===== config.mk =====
export PLATFORM = asap7
export DESIGN_NAME = cpu_sequencer
export DESIGN_NICKNAME = d
export VERILOG_FILES = /design/src/rtl/cpu_sequencer_pkg.sv /design/src/rtl/cpu_sequencer_ucode_rom.sv /design/src/rtl/cpu_sequencer.sv
export SDC_FILE = /design/constraint.sdc
export NUM_CORES = 1
export LEC_CHECK = 0
export ABC_AREA = 1
export BUFFER_PORTS_ARGS = -buffer_cell BUFx4_ASAP7_75t_R
export CAP_MARGIN = 20
export CORE_ASPECT_RATIO = 1.2
export CORE_MARGIN = 3
export CORE_UTILIZATION = 50
export CORNER = TC
export CTS_BUF_LIST = BUFx4_ASAP7_75t_R
export DETAILED_ROUTE_END_ITERATION = 8
export PLACE_DENSITY = 0.76
export SLEW_MARGIN = 20
export SYNTH_ARGS = -nofsm -noshare
export SYNTH_HDL_FRONTEND = slang
export SYNTH_HIERARCHICAL = 1
export SYNTH_MINIMUM_KEEP_SIZE = 0
export SYNTH_SLANG_ARGS = --single-unit

===== constraint.sdc =====
# times in ps, capacitances in fF
create_clock -name clk -period 370 [get_ports clk]
set_input_delay 37 -clock clk [delete_from_list [all_inputs] [get_ports clk]]
set_output_delay 37 -clock clk [all_outputs]
set_load 0.5 [all_outputs]

===== src/rtl/cpu_sequencer_pkg.sv =====
// Shared definitions for the SAP-style microcode sequencer: opcodes, control-word bit
// positions, the idle control word and the T-step encoding.
package cpu_sequencer_pkg;

  localparam int unsigned CtrlW = 15;
  localparam int unsigned OpW   = 4;

  // T0..T5 are consecutive so the step register can simply increment.
  typedef enum logic [2:0] {
    StT0   = 3'd0,
    StT1   = 3'd1,
    StT2   = 3'd2,
    StT3   = 3'd3,
    StT4   = 3'd4,
    StT5   = 3'd5,
    StHalt = 3'd7
  } step_e;

  localparam logic [OpW-1:0] OpNop = 4'h0;
  localparam logic [OpW-1:0] OpLda = 4'h1;
  localparam logic [OpW-1:0] OpAdd = 4'h2;
  localparam logic [OpW-1:0] OpSub = 4'h3;
  localparam logic [OpW-1:0] OpSta = 4'h4;
  localparam logic [OpW-1:0] OpLdi = 4'h5;
  localparam logic [OpW-1:0] OpJmp = 4'h6;
  localparam logic [OpW-1:0] OpJc  = 4'h7;
  localparam logic [OpW-1:0] OpJz  = 4'h8;
  localparam logic [OpW-1:0] OpOut = 4'hE;
  localparam logic [OpW-1:0] OpHlt = 4'hF;

  // Control word layout: {Cp,Ep,Lp,nLma,nLmd,nCE,nLr,nLi,nEi,nLa,Ea,sub,Eu,nLb,nLo}
  localparam int unsigned BitCp   = 14;
  localparam int unsigned BitEp   = 13;
  localparam int unsigned BitLp   = 12;
  localparam int unsigned BitNLma = 11;
  localparam int unsigned BitNLmd = 10;
  localparam int unsigned BitNCe  = 9;
  localparam int unsigned BitNLr  = 8;
  localparam int unsigned BitNLi  = 7;
  localparam int unsigned BitNEi  = 6;
  localparam int unsigned BitNLa  = 5;
  localparam int unsigned BitEa   = 4;
  localparam int unsigned BitSub  = 3;
  localparam int unsigned BitEu   = 2;
  localparam int unsigned BitNLb  = 1;
  localparam int unsigned BitNLo  = 0;

  // Every active-low strobe high, every active-high strobe low.
  localparam logic [CtrlW-1:0] CtrlIdle = 15'h0FE3;

  // Number of bus drivers enabled by a control word (Ep, CE, Ei, Ea, Eu).
  function automatic logic [2:0] bus_drivers(input logic [CtrlW-1:0] c);
    return 3'(c[BitEp]) + 3'(!c[BitNCe]) + 3'(!c[BitNEi]) + 3'(c[BitEa]) + 3'(c[BitEu]);
  endfunction

endpackage


===== src/rtl/cpu_sequencer_ucode_rom.sv =====
// Combinational microcode table.
//   step     : current T-step
//   opcode   : IR upper nibble (only looked at from T3 on)
//   cf, zf   : ALU flags, used only by JC/JZ in T3
//   ctrl_raw : ungated control word for this step
//   last     : this step is the final one of the instruction
module cpu_sequencer_ucode_rom
  import cpu_sequencer_pkg::*;
(
  input  step_e              step,
  input  logic [OpW-1:0]     opcode,
  input  logic               cf,
  input  logic               zf,
  output logic [CtrlW-1:0]   ctrl_raw,
  output logic               last
);

  always_comb begin
    ctrl_raw = CtrlIdle;
    last     = 1'b0;
    case (step)
      StT0: begin
        ctrl_raw[BitEp]   = 1'b1;
        ctrl_raw[BitNLma] = 1'b0;
      end
      StT1: ctrl_raw[BitCp] = 1'b1;
      StT2: begin
        ctrl_raw[BitNCe] = 1'b0;
        ctrl_raw[BitNLi] = 1'b0;
      end
      StT3: begin
        last = 1'b1;
        case (opcode)
          OpLda, OpAdd, OpSub, OpSta: begin
            last              = 1'b0;
            ctrl_raw[BitNEi]  = 1'b0;
            ctrl_raw[BitNLma] = 1'b0;
          end
          OpLdi: begin
            ctrl_raw[BitNEi] = 1'b0;
            ctrl_raw[BitNLa] = 1'b0;
          end
          OpJmp: begin
            ctrl_raw[BitNEi] = 1'b0;
            ctrl_raw[BitLp]  = 1'b1;
          end
          OpJc: if (cf) begin
            ctrl_raw[BitNEi] = 1'b0;
            ctrl_raw[BitLp]  = 1'b1;
          end
          OpJz: if (zf) begin
            ctrl_raw[BitNEi] = 1'b0;
            ctrl_raw[BitLp]  = 1'b1;
          end
          OpOut: begin
            ctrl_raw[BitEa]  = 1'b1;
            ctrl_raw[BitNLo] = 1'b0;
          end
          default: ; // NOP, HLT and unused opcodes: idle single step
        endcase
      end
      StT4: begin
        case (opcode)
          OpLda: begin
            last             = 1'b1;
            ctrl_raw[BitNCe] = 1'b0;
            ctrl_raw[BitNLa] = 1'b0;
          end
          OpAdd, OpSub: begin
            ctrl_raw[BitNCe] = 1'b0;
            ctrl_raw[BitNLb] = 1'b0;
          end
          OpSta: begin
            ctrl_raw[BitEa]   = 1'b1;
            ctrl_raw[BitNLmd] = 1'b0;
          end
          default: last = 1'b1; // opcode changed under us: fall back to fetch
        endcase
      end
      StT5: begin
        last = 1'b1;
        case (opcode)
          OpAdd: begin
            ctrl_raw[BitEu]  = 1'b1;
            ctrl_raw[BitNLa] = 1'b0;
          end
          OpSub: begin
            ctrl_raw[BitEu]  = 1'b1;
            ctrl_raw[BitSub] = 1'b1;
            ctrl_raw[BitNLa] = 1'b0;
          end
          OpSta: ctrl_raw[BitNLr] = 1'b0;
          default: ;
        endcase
      end
      default: ; // StHalt
    endcase
  end

endmodule


===== src/rtl/cpu_sequencer.sv =====
// Microcode sequencer for the 8-bit SAP-style CPU.
//   clk, rst   : clock, synchronous active-high reset
//   en         : 1 advances one micro-step per cycle, 0 stalls
//   opcode     : IR upper nibble, valid from T3
//   cf, zf     : registered ALU flags
//   ctrl       : control word {Cp,Ep,Lp,nLma,nLmd,nCE,nLr,nLi,nEi,nLa,Ea,sub,Eu,nLb,nLo}
//   t_state    : 0..5 for T0..T5, 7 for HALT
//   instr_done : final step of the current instruction
//   halted     : sequencer is in HALT
module cpu_sequencer
  import cpu_sequencer_pkg::*;
#(
  parameter int unsigned CTRL_W = 15,
  parameter int unsigned OP_W   = 4
) (
  input  logic              clk,
  input  logic              rst,
  input  logic              en,
  input  logic [OP_W-1:0]   opcode,
  input  logic              cf,
  input  logic              zf,
  output logic [CTRL_W-1:0] ctrl,
  output logic [2:0]        t_state,
  output logic              instr_done,
  output logic              halted
);

  step_e            step_q;
  logic [CtrlW-1:0] ctrl_raw;
  logic             last;
  logic             in_halt;

  cpu_sequencer_ucode_rom u_rom (
    .step     (step_q),
    .opcode   (opcode),
    .cf       (cf),
    .zf       (zf),
    .ctrl_raw (ctrl_raw),
    .last     (last)
  );

  assign in_halt = (step_q == StHalt);

  // HALT is left only through rst; en=0 freezes the step.
  always_ff @(posedge clk) begin
    if (rst) begin
      step_q <= StT0;
    end else if (!in_halt && en) begin
      if (last) begin
        step_q <= (step_q == StT3 && opcode == OpHlt) ? StHalt : StT0;
      end else begin
        step_q <= step_e'(step_q + 3'd1);
      end
    end
  end

  // Gating keeps strobes from repeating while stalled and silences everything in reset/HALT.
  always_comb begin
    ctrl       = CtrlIdle;
    t_state    = 3'd0;
    instr_done = 1'b0;
    halted     = 1'b0;
    if (!rst) begin
      t_state = step_q;
      halted  = in_halt;
      if (en && !in_halt) begin
        ctrl       = ctrl_raw;
        instr_done = last;
      end
    end
  end

  always_ff @(posedge clk) begin
    if (!rst) begin
      assert (bus_drivers(ctrl) <= 3'd1);
    end
  end

endmodule

==> results of run 1 <==
==> power by group through the flow <==
stage / Sequential (mW) / Clock [mW] / Combinational, mW
floorplan: 0.0123 / 0 / 0.0247
global placement: 0.0124 / 0 / 0.0322
detailed placement: 0.0124 / 0 / 0.0324
CTS: 0.0122 / 0.0246 / 0.0325
global route: 0.0123 / 0.0251 / 0.0339
finish: 0.0122 / 0.0242 / 0.0322
==> placed cells by master (no fill, tap or decap) <==
master    count
AND2x2        7
AND3x1       10
AND4x1        1
AO21x1        4
AOI21x1       9
BUFx4        32
DFFHQNx1      3
INVx1         9
INVx2         5
INVx3         3
INVx4         3
INVx6         1
NAND2x1      11
NAND2x2       8
NAND3x1       3
NAND3x2       1
NOR2x1       10
NOR2x2        5
NOR3x1        1
OAI21x1       6
OR3x1        11
==> layer usage <==
layer | routed length [um] | part of all wire [%]
M2 | 98 | 33
M3 | 139 | 46
M4 | 38 | 13
M5 | 24 | 8.0
M6 | 0 | 0
M7 | 0 | 0
==> worst min-delay path, stage by stage <==
cell and delay [ps]:
BUFx4 29, AO21x1 20, AOI21x1 8
==> cells in the mapped netlist, drive strengths merged (2+ instances only) <==
cell type | instances | area (um^2)
BUF | 2 | 0.3353
AO21 | 4 | 0.3499
AND3 | 10 | 0.8748
INV | 21 | 1.283
NAND3 | 4 | 0.7727
NAND2 | 19 | 2.129
NOR2 | 15 | 1.604
DFFHQN | 3 | 0.8748
AND2 | 7 | 0.6124
OR3 | 11 | 0.9623
OAI21 | 6 | 0.6998
AOI21 | 9 | 1.050
==> cells by family (layout without fill, tap and decap cells) <==
group           after synthesis  count (layout)  synth area share, %
flops                         3               3                7.407
buf+inv                      23              53                13.70
compound gates               19              19                17.78
simple gates                 68              68                61.11
==> area by class of cell <==
cell class	count	share of cell area, %
Clock buffer	4	2.585
Inverter	21	8.126
Multi-Input combinational cell	87	59.00
Sequential cell	3	5.540
Tap cell	36	6.648
Timing Repair Buffer	28	18.10
==> worst max path at each step <==
| stage | start | end | cells past startpoint |
|---|---|---|---|
| floorplan | step_q[1] | step_q[0] | 11 |
| global route | step_q[0] | ctrl[5] | 7 |
| finish | step_q[0] | ctrl[5] | 7 |
| CTS | step_q[0] | ctrl[5] | 7 |
| global placement | step_q[1] | step_q[1] | 11 |
| detailed placement | step_q[1] | step_q[0] | 11 |
==> through the flow <==
stage | area, um^2 | std cells | util (%) | hold WS (ps) | setup slack, ps
after global placement | 15.38 | 175 | 72.36 | 81.19 | 58.37
after floorplan | 11.81 | 113 | - | 46.23 | 75.23
final | 15.79 | 179 | 74.28 | 37.99 | 15.45
after detailed placement | 15.38 | 175 | 72.36 | 80.70 | 55.27
after global routing | 15.79 | 179 | 74.28 | 40.47 | 4.571
after CTS | 15.79 | 179 | 74.28 | 37.75 | 14.16
==> run metrics, run 1 <==
syn_nets 122; CTS Hold Bufs 0; Root Driver BUFx4; Max transition margin a little under three quarters; Power Total 0.06869 mW; Filler Cells Inserted 134; Num CTS Buffers 3; Core Footprint 21.26 um^2; Layout Skew 0.5881 ps; WS Path Type flip-flop to output pin; drt wl/cell 1.682 um; worst hold start rst; busiest grt layer M3; combinational share of power 46.9%; WP buf/inv 2; GR Util M2 5.537%; sequential element share of the synthesized area under 10%; Initial Utilization 55.56%; gpl congestion 0.5058; detailed-route via count between 1k and 1.5k; Nets 153; Worst Hold End step_q[2]; Core Rows 18; 1st-iter DRT viols 30; Internal Power 0.04236 mW; RR Endpoint step_q[0]; Max Clk Rate 2820 MHz; Slew Limit Fails 0; Ports 29; vias in the first global route 1004; Synth cell types 22; Worst Hold Depth 3; minimum clock period 354.6 ps; status completed; crit path max-delay cell type DFFHQNx1; Synth warnings 33; Mapped Cells 113; insertion delay to the later sink of the worst-skew pair about 44 ps; cts repair resizes 0; static leakage 15.34 nW; Bufs on Longest Clock Path 2; crit-path cells INVx1, NAND3x1, NOR2x1, NOR2x1, NAND2x2, OR3x1, BUFx4; Post-synth top flop DFFHQNx1; area of the die 118.2 um^2; CP arrival 318 ps; syn avg cell area 0.1045 um^2; Mapped Area about 12 um^2; first drt pass iteration count 4; Hold Vio Cnt, Final 0; fraction of registers with async set/reset 0%; Crit. End Element output pin; Top reg by flops step_q; CP max stage delay 76 ps; switch share about two fifths; NetSw 0.02632 mW; CP max FO 6; power density cells 4350 mW/mm^2; final worst path period share 95.82%; grt M4 use 2.286%; data required time of the worst path 333 ps; Area Growth Syn to Fin 33.70%; FF-to-FF path depth 11; CP Launch Type flip-flop; post-synthesis register bit count 3; Crit path max-delay family simple AND/OR/NAND/NOR gates; most used cell, CP NOR2x1; Via density 5.698; max reg flops 3; final setup vio count 0; worst-margin pin slew approximately 90 ps; CTS tree done; die boundary height roughly 11 um; first-pass GRT wire length 484 um; Max Cap Violations 0; r2r setup slk 55 ps; Clock Power Share 35.3%; VDD IR-drop max 0.001699 V; register area ~0.9 um^2; Die Span X 10.44 um; grt ovf 0; sequential share of power 17.8%; Hold WC Path Type input pin to flip-flop; CTS H-tree depth 1; Clock transition at path regs 10 ps; dpl hpwl approximately 270 um; unrepaired setup endpoints after global routing false; # DRC 0; clock sinks 3; # Post-CTS Setup Buffers 0; M3 GRT Util about 6%; worst r2r src step_q[1]; largest net degree at the start of global routing 17; Antenna Cells 0; Largest regs step_q x3; setup TNS 0 ps; ANT nets after route 0; final WL approximately 300 um; share of layout cells above drive strength 1 45.45%; GRT Total Usage ~3.2%; port buffer count 28; Multi-input gate area 9.317 um^2
Power figures use the tool's default switching activity.
==> run 2, diff against run 1 <==
--- a/config.mk
+++ b/config.mk
@@ -8,16 +8,14 @@
 export ABC_AREA = 1
 export BUFFER_PORTS_ARGS = -buffer_cell BUFx4_ASAP7_75t_R
 export CAP_MARGIN = 20
-export CORE_ASPECT_RATIO = 1.2
 export CORE_MARGIN = 3
 export CORE_UTILIZATION = 50
 export CORNER = TC
 export CTS_BUF_LIST = BUFx4_ASAP7_75t_R
 export DETAILED_ROUTE_END_ITERATION = 8
-export PLACE_DENSITY = 0.76
+export GPL_TIMING_DRIVEN = 0
+export PLACE_DENSITY = 0.78
 export SLEW_MARGIN = 20
 export SYNTH_ARGS = -nofsm -noshare
 export SYNTH_HDL_FRONTEND = slang
-export SYNTH_HIERARCHICAL = 1
-export SYNTH_MINIMUM_KEEP_SIZE = 0
 export SYNTH_SLANG_ARGS = --single-unit
==> run metrics, run 2 <==
status completed; 1st-iter DRT viols 43 (+43%); Max transition margin 80.00% (+8.1 points); unrepaired setup endpoints after global routing false; area of the die 107.7 um^2 (-8.9%); Crit path max-delay family simple AND/OR/NAND/NOR gates; Die Span X 10.38 um (-0.57%); detailed-route via count 861 (-16%); sequential share of power 18.2% (+0.4 points); CP max stage delay 75 ps (about the same); final setup vio count 0 (unchanged); dpl hpwl 238.7 um (-10%); Via density 5.627 (-1.2%); largest net degree at the start of global routing 11 (-6); Largest regs step_q x3; Synth cell types 28 (+27%); # DRC 0 (unchanged); Hold WC Path Type input pin to flip-flop; CTS tree done; Post-synth top flop DFFHQNx1; Crit. End Element output pin; Area Growth Syn to Fin 42.16%; syn_nets 101 (-17%); Slew Limit Fails 0 (unchanged); Filler Cells Inserted 101 (-25%); WS Path Type flip-flop to output pin; gpl congestion 0.4919 (-2.7%); static leakage 13.81 nW (-10%); VDD IR-drop max 0.002152 V (+27%); commonest non-fill, non-tap cell in the layout BUFx4; combinational share of power 44.4% (-2.5 points); Core Rows 15 (-3); Layout Skew 0.6220 ps (+0.03394 ps); Nets 133 (-13%); final worst path period share 86.28% (-9.5 points); crit-path cells INVx2, OR3x1, OR4x1, BUFx2, OAI21x1, BUFx4; post-synthesis register bit count 3 (unchanged); die boundary height 10.38 um (-8.4%); port buffer count 27 (-3.6%); CP arrival 282 ps (-35 ps); Root Driver BUFx4; Max Clk Rate 3132 MHz (+11%); GR Util M2 5.658% (+0.12 points); setup TNS 0 ps (unchanged); Antenna Cells 0 (unchanged); utilization after layout 77.83% (+3.6 points); grt M4 use 1.653% (-0.63 points); grt ovf 0 (unchanged); Top reg by flops step_q; final WL 269 um (-11%); first-pass GRT wire length 432 um (-11%); ANT nets after route 0 (unchanged); Max Cap Violations 0 (unchanged); CTS Hold Bufs 0 (unchanged); crit path max-delay cell type DFFHQNx1; data required time of the worst path 333 ps (about the same); Synth top cells by count 13 x INVx1, 11 x NOR2x1, 10 x NAND2x1; drt wl/cell 1.758 um (+4.6%); Internal Power 0.04232 mW (about the same); NetSw 0.02115 mW (-20%); Clock transition at path regs 10 ps (about the same); CTS H-tree depth 1 (unchanged); max reg flops 3 (unchanged); Ports 29 (unchanged); GRT Total Usage 3.128% (-0.055 points); worst-margin pin slew 64.00 ps (-25.83 ps); sequential element share of the synthesized area 9.132% (+1.7 points); most common cell in the synthesized netlist INVx1; Yosys top cell area share 10.05% (+0.17 points); Hold Vio Cnt, Final 0 (unchanged); Mapped Cells 92 (-19%); clock sinks 3 (unchanged); power density cells 4662 mW/mm^2 (+7.2%); minimum clock period 319.2 ps (-35.32 ps); Core Footprint 17.50 um^2 (-18%); most frequent cells in the layout 31 x BUFx4, 13 x INVx1, 11 x NOR2x1; insertion delay to the later sink of the worst-skew pair 44 ps (about the same); Bufs on Longest Clock Path 2 (unchanged); CP max FO 6 (unchanged); cts repair resizes 0 (unchanged); syn avg cell area 0.1041 um^2 (-0.38%); fraction of registers with async set/reset 0% (unchanged); Mapped Area 9.579 um^2 (-19%); share of layout cells above drive strength 1 41.46% (-4.0 points); switch share 33.32% (-5.0 points); first drt pass iteration count 2 (-2); # Post-CTS Setup Buffers 0 (unchanged); Area contributors post-synth NOR2x1 10%, DFFHQNx1 9.1%, NAND2x1 9.1%; Clock Power Share 37.4% (+2.1 points); Num CTS Buffers 3 (unchanged); Initial Utilization 54.75% (-0.81 points); CP Launch Type flip-flop; hold_ws 29.89 ps (-8.099 ps); busiest grt layer M2; M3 GRT Util 5.457% (-0.72 points); Synth area leader NOR2x1; Synth warnings 1 (-97%); vias in the first global route 897 (-11%); WP buf/inv 3 (+1)
-- run 2: cell count changes after synthesis, moves of 4 or more --
| cell | previous run | this run |
|---|---|---|
| AND2x2 | 7 | 3 |
| AND3x1 | 10 | 5 |
| INVx1 | 9 | 13 |
| NAND2x2 | 8 | 1 |
| OR3x1 | 11 | 6 |
-- run 2: cell families after synthesis --
logic type / after synthesis / share of synthesized area [%]
flops: 3 / 9.132
xor+xnor: 1 / 1.674
buf+inv: 20 / 12.63
compound gates: 19 / 22.98
simple gates: 49 / 53.58
-- run 2: worst register-to-register path: cells and delay by family, from the launching register on --
kind | cells | stage delay (ps)
AO/OA/AOI/OAI | 2 | 47
flip-flops | 1 | 75
buffers and inverters | 1 | 27
AND/OR/NAND/NOR | 3 | 77
-- run 2: cell type report --
| type | count | area (um^2) | share of cell area (%) |
|---|---|---|---|
| inverter | 16 | 0.7582 | 5.567 |
| tap | 30 | 0.8748 | 6.424 |
| timing repair buffer | 27 | 2.756 | 20.24 |
| sequential | 3 | 0.8748 | 6.424 |
| clock buffer | 4 | 0.4082 | 2.998 |
| multi-input combinational | 69 | 7.494 | 55.03 |
| buffer | 4 | 0.4520 | 3.319 |
-- run 2: power groups by stage --
stage	logic, mW	registers (mW)	clock network (mW)
floorplan	0.0208	0.0117	0
global placement	0.0280	0.0118	0
detailed placement	0.0283	0.0118	0
CTS	0.0284	0.0116	0.0240
global route	0.0297	0.0117	0.0247
finish	0.0282	0.0116	0.0237
-- run 2: routing by layer --
metal	up-vias	wire [um]	part of all wire (%)
M1	364	-	-
M2	423	90	33
M3	51	112	42
M4	23	33	12
M5	0	33	12
M6	0	0	0
M7	-	0	0
-- run 2: stage by stage --
stage	cells	power [mW]	cell area, um^2	worst slack (ps)
6_report	153	0.06349	13.62	50.76
5_1_grt	153	0.06607	13.62	41.05
4_1_cts	153	0.06398	13.62	50.49
3_5_place_dp	149	0.04010	13.21	98.85
3_3_place_gp	149	0.03976	13.21	96.83
2_1_floorplan	92	0.03249	9.579	135.5
-- run 2: path summary, 6_finish.rpt --
| path | slack (ps) | from | to | cells after the start |
|---|---|---|---|---|
| setup reg to reg | 134 | step_q[2] | step_q[2] | 6 |
| setup / recovery | 51 | step_q[2] | ctrl[4] | 6 |
| hold / removal | 30 | rst | step_q[0] | 3 |
| hold reg to reg | 88 | step_q[0] | step_q[0] | 3 |
==> run 3, diff against run 2 <==
--- a/config.mk
+++ b/config.mk
@@ -6,15 +6,15 @@
 export NUM_CORES = 1
 export LEC_CHECK = 0
 export ABC_AREA = 1
-export BUFFER_PORTS_ARGS = -buffer_cell BUFx4_ASAP7_75t_R
 export CAP_MARGIN = 20
 export CORE_MARGIN = 3
 export CORE_UTILIZATION = 50
 export CORNER = TC
 export CTS_BUF_LIST = BUFx4_ASAP7_75t_R
 export DETAILED_ROUTE_END_ITERATION = 8
+export DONT_BUFFER_PORTS = 1
 export GPL_TIMING_DRIVEN = 0
-export PLACE_DENSITY = 0.78
+export PLACE_DENSITY = 0.65
 export SLEW_MARGIN = 20
 export SYNTH_ARGS = -nofsm -noshare
 export SYNTH_HDL_FRONTEND = slang
==> run metrics, run 3 (synthesis results as in run 2) <==
Clock transition at path regs 10 ps (about the same); Final Non-Filler Cells 126 (-18%); CP Launch Type flip-flop; post-placement cell count 122 (-18%); Root Driver BUFx4; CTS Hold Bufs 0 (unchanged); Slew Limit Fails 0 (unchanged); port buffer count 0 (-100%); detailed-route via count 746 (-13%); largest net degree at the start of global routing 11 (unchanged); 1st-iter DRT viols 48 (+12%); register area 0.8748 um^2 (unchanged); most frequent cells in the layout 13 x INVx1, 11 x NOR2x1, 10 x NAND2x1; Core Footprint 17.50 um^2 (unchanged); first-pass GRT wire length 390 um (-9.7%); share of layout cells above drive strength 1 25.00% (-16 points); final setup vio count 0 (unchanged); max reg flops 3 (unchanged); WS Path Type flip-flop to output pin; Via density 5.921 (+5.2%); Num CTS Buffers 3 (unchanged); die boundary height 10.38 um (unchanged); Worst Hold Depth 3 (unchanged); commonest non-fill, non-tap cell in the layout INVx1; minimum clock period 298.7 ps (-20.58 ps); final WL 250 um (-7.1%); r2r setup slk 132 ps (about the same); Max transition margin 79.92% (-0.081 points); power density cells 5377 mW/mm^2 (+15%); Max Cap Violations 0 (unchanged); gpl congestion 0.4905 (-0.28%); worst-margin pin slew 64.26 ps (+0.2592 ps); fin area 10.86 um^2 (-20%); Filler Cells Inserted 111 (+9.9%); Initial Utilization 54.75% (unchanged); insertion delay to the later sink of the worst-skew pair 44 ps (about the same); final worst path period share 80.72% (-5.6 points); CTS tree done; status completed; Max Clk Rate 3348 MHz (+6.9%); Hold WC Path Type input pin to flip-flop; Hold Vio Cnt, Final 0 (unchanged); Area Growth Syn to Fin 13.39%; final worst slack 71.35 ps (+20.58 ps); first drt pass iteration count 2 (unchanged); Layout Skew 0.8426 ps (+0.2206 ps); ANT nets after route 0 (unchanged); unrepaired setup endpoints after global routing false; Post-Place Cell Area 10.45 um^2 (-21%); area of the die 107.7 um^2 (unchanged); # DRC 0 (unchanged); # Post-CTS Setup Buffers 0 (unchanged); drt wl/cell 1.984 um (+13%); setup TNS 0 ps (unchanged); CP arrival 262 ps (-21 ps); Top reg by flops step_q; Core Rows 15 (unchanged); VDD IR-drop max 0.002137 V (-0.69%); GRT Total Usage 2.877% (-0.25 points); CTS H-tree depth 1 (unchanged); Multi-input gate area 7.494 um^2 (unchanged); grt ovf 0 (unchanged); CP max FO 6 (unchanged); data required time of the worst path 333 ps (about the same); Die Span X 10.38 um (unchanged); static leakage 8.542 nW (-38%); FF-to-FF path depth 6 (unchanged); Largest regs step_q x3; Crit. End Element output pin; Ports 29 (unchanged); Bufs on Longest Clock Path 2 (unchanged); Nets 106 (-20%); clock sinks 3 (unchanged); dpl hpwl 219.8 um (-7.9%); pre-CTS setup slack 119.2 ps (+20.37 ps); Power Total 0.05840 mW (-8.0%); vias in the first global route 759 (-15%); Antenna Cells 0 (unchanged); cts repair resizes 0 (unchanged)
-- run 3: cell types whose count changed in the layout (fill, tap and decap cells not counted), sizes merged --
| cell | change |
|---|---|
| BUF | -27 |
-- run 3: worst paths after layout --
path	from	to
worst max-delay path	step_q[2]	ctrl[4]
worst max register to register	step_q[2]	step_q[1]
worst min register to register	step_q[0]	step_q[0]
worst min-delay path	en	step_q[2]
-- run 3: routing by layer --
metal	wire (um)	track usage [%]	up-vias
M7	0	0	-
M1	-	-	310
M6	0	0	0
M5	25	2.111	0
M3	94	4.460	54
M4	50	2.755	18
M2	79	5.130	364
-- run 3: report_power, final --
part           internal (mW)  switching, mW
clock                 0.0191        0.00523
combinational        0.00869         0.0138
sequential            0.0107       0.000832
-- run 3: area by class of cell --
cell class / count / share of cell area [%]
multi-input combinational: 69 / 68.99
buffer: 4 / 4.161
inverter: 16 / 6.980
sequential: 3 / 8.054
tap: 30 / 8.054
clock buffer: 4 / 3.758
-- run 3: worst max-delay path, stage by stage (launching register included) --
cell      delay [ps]
DFFHQNx1          76
INVx2             27
OR3x1             44
OR4x1             37
BUFx2             23
OAI21x1            9
-- run 3: through the flow --
step	hold slack [ps]	utilization (%)
after global placement	66.44	59.75
after CTS	19.08	62.08
after detailed placement	66.39	59.75
after floorplan	62.90	-
after global routing	21.44	62.08
final	19.20	62.08
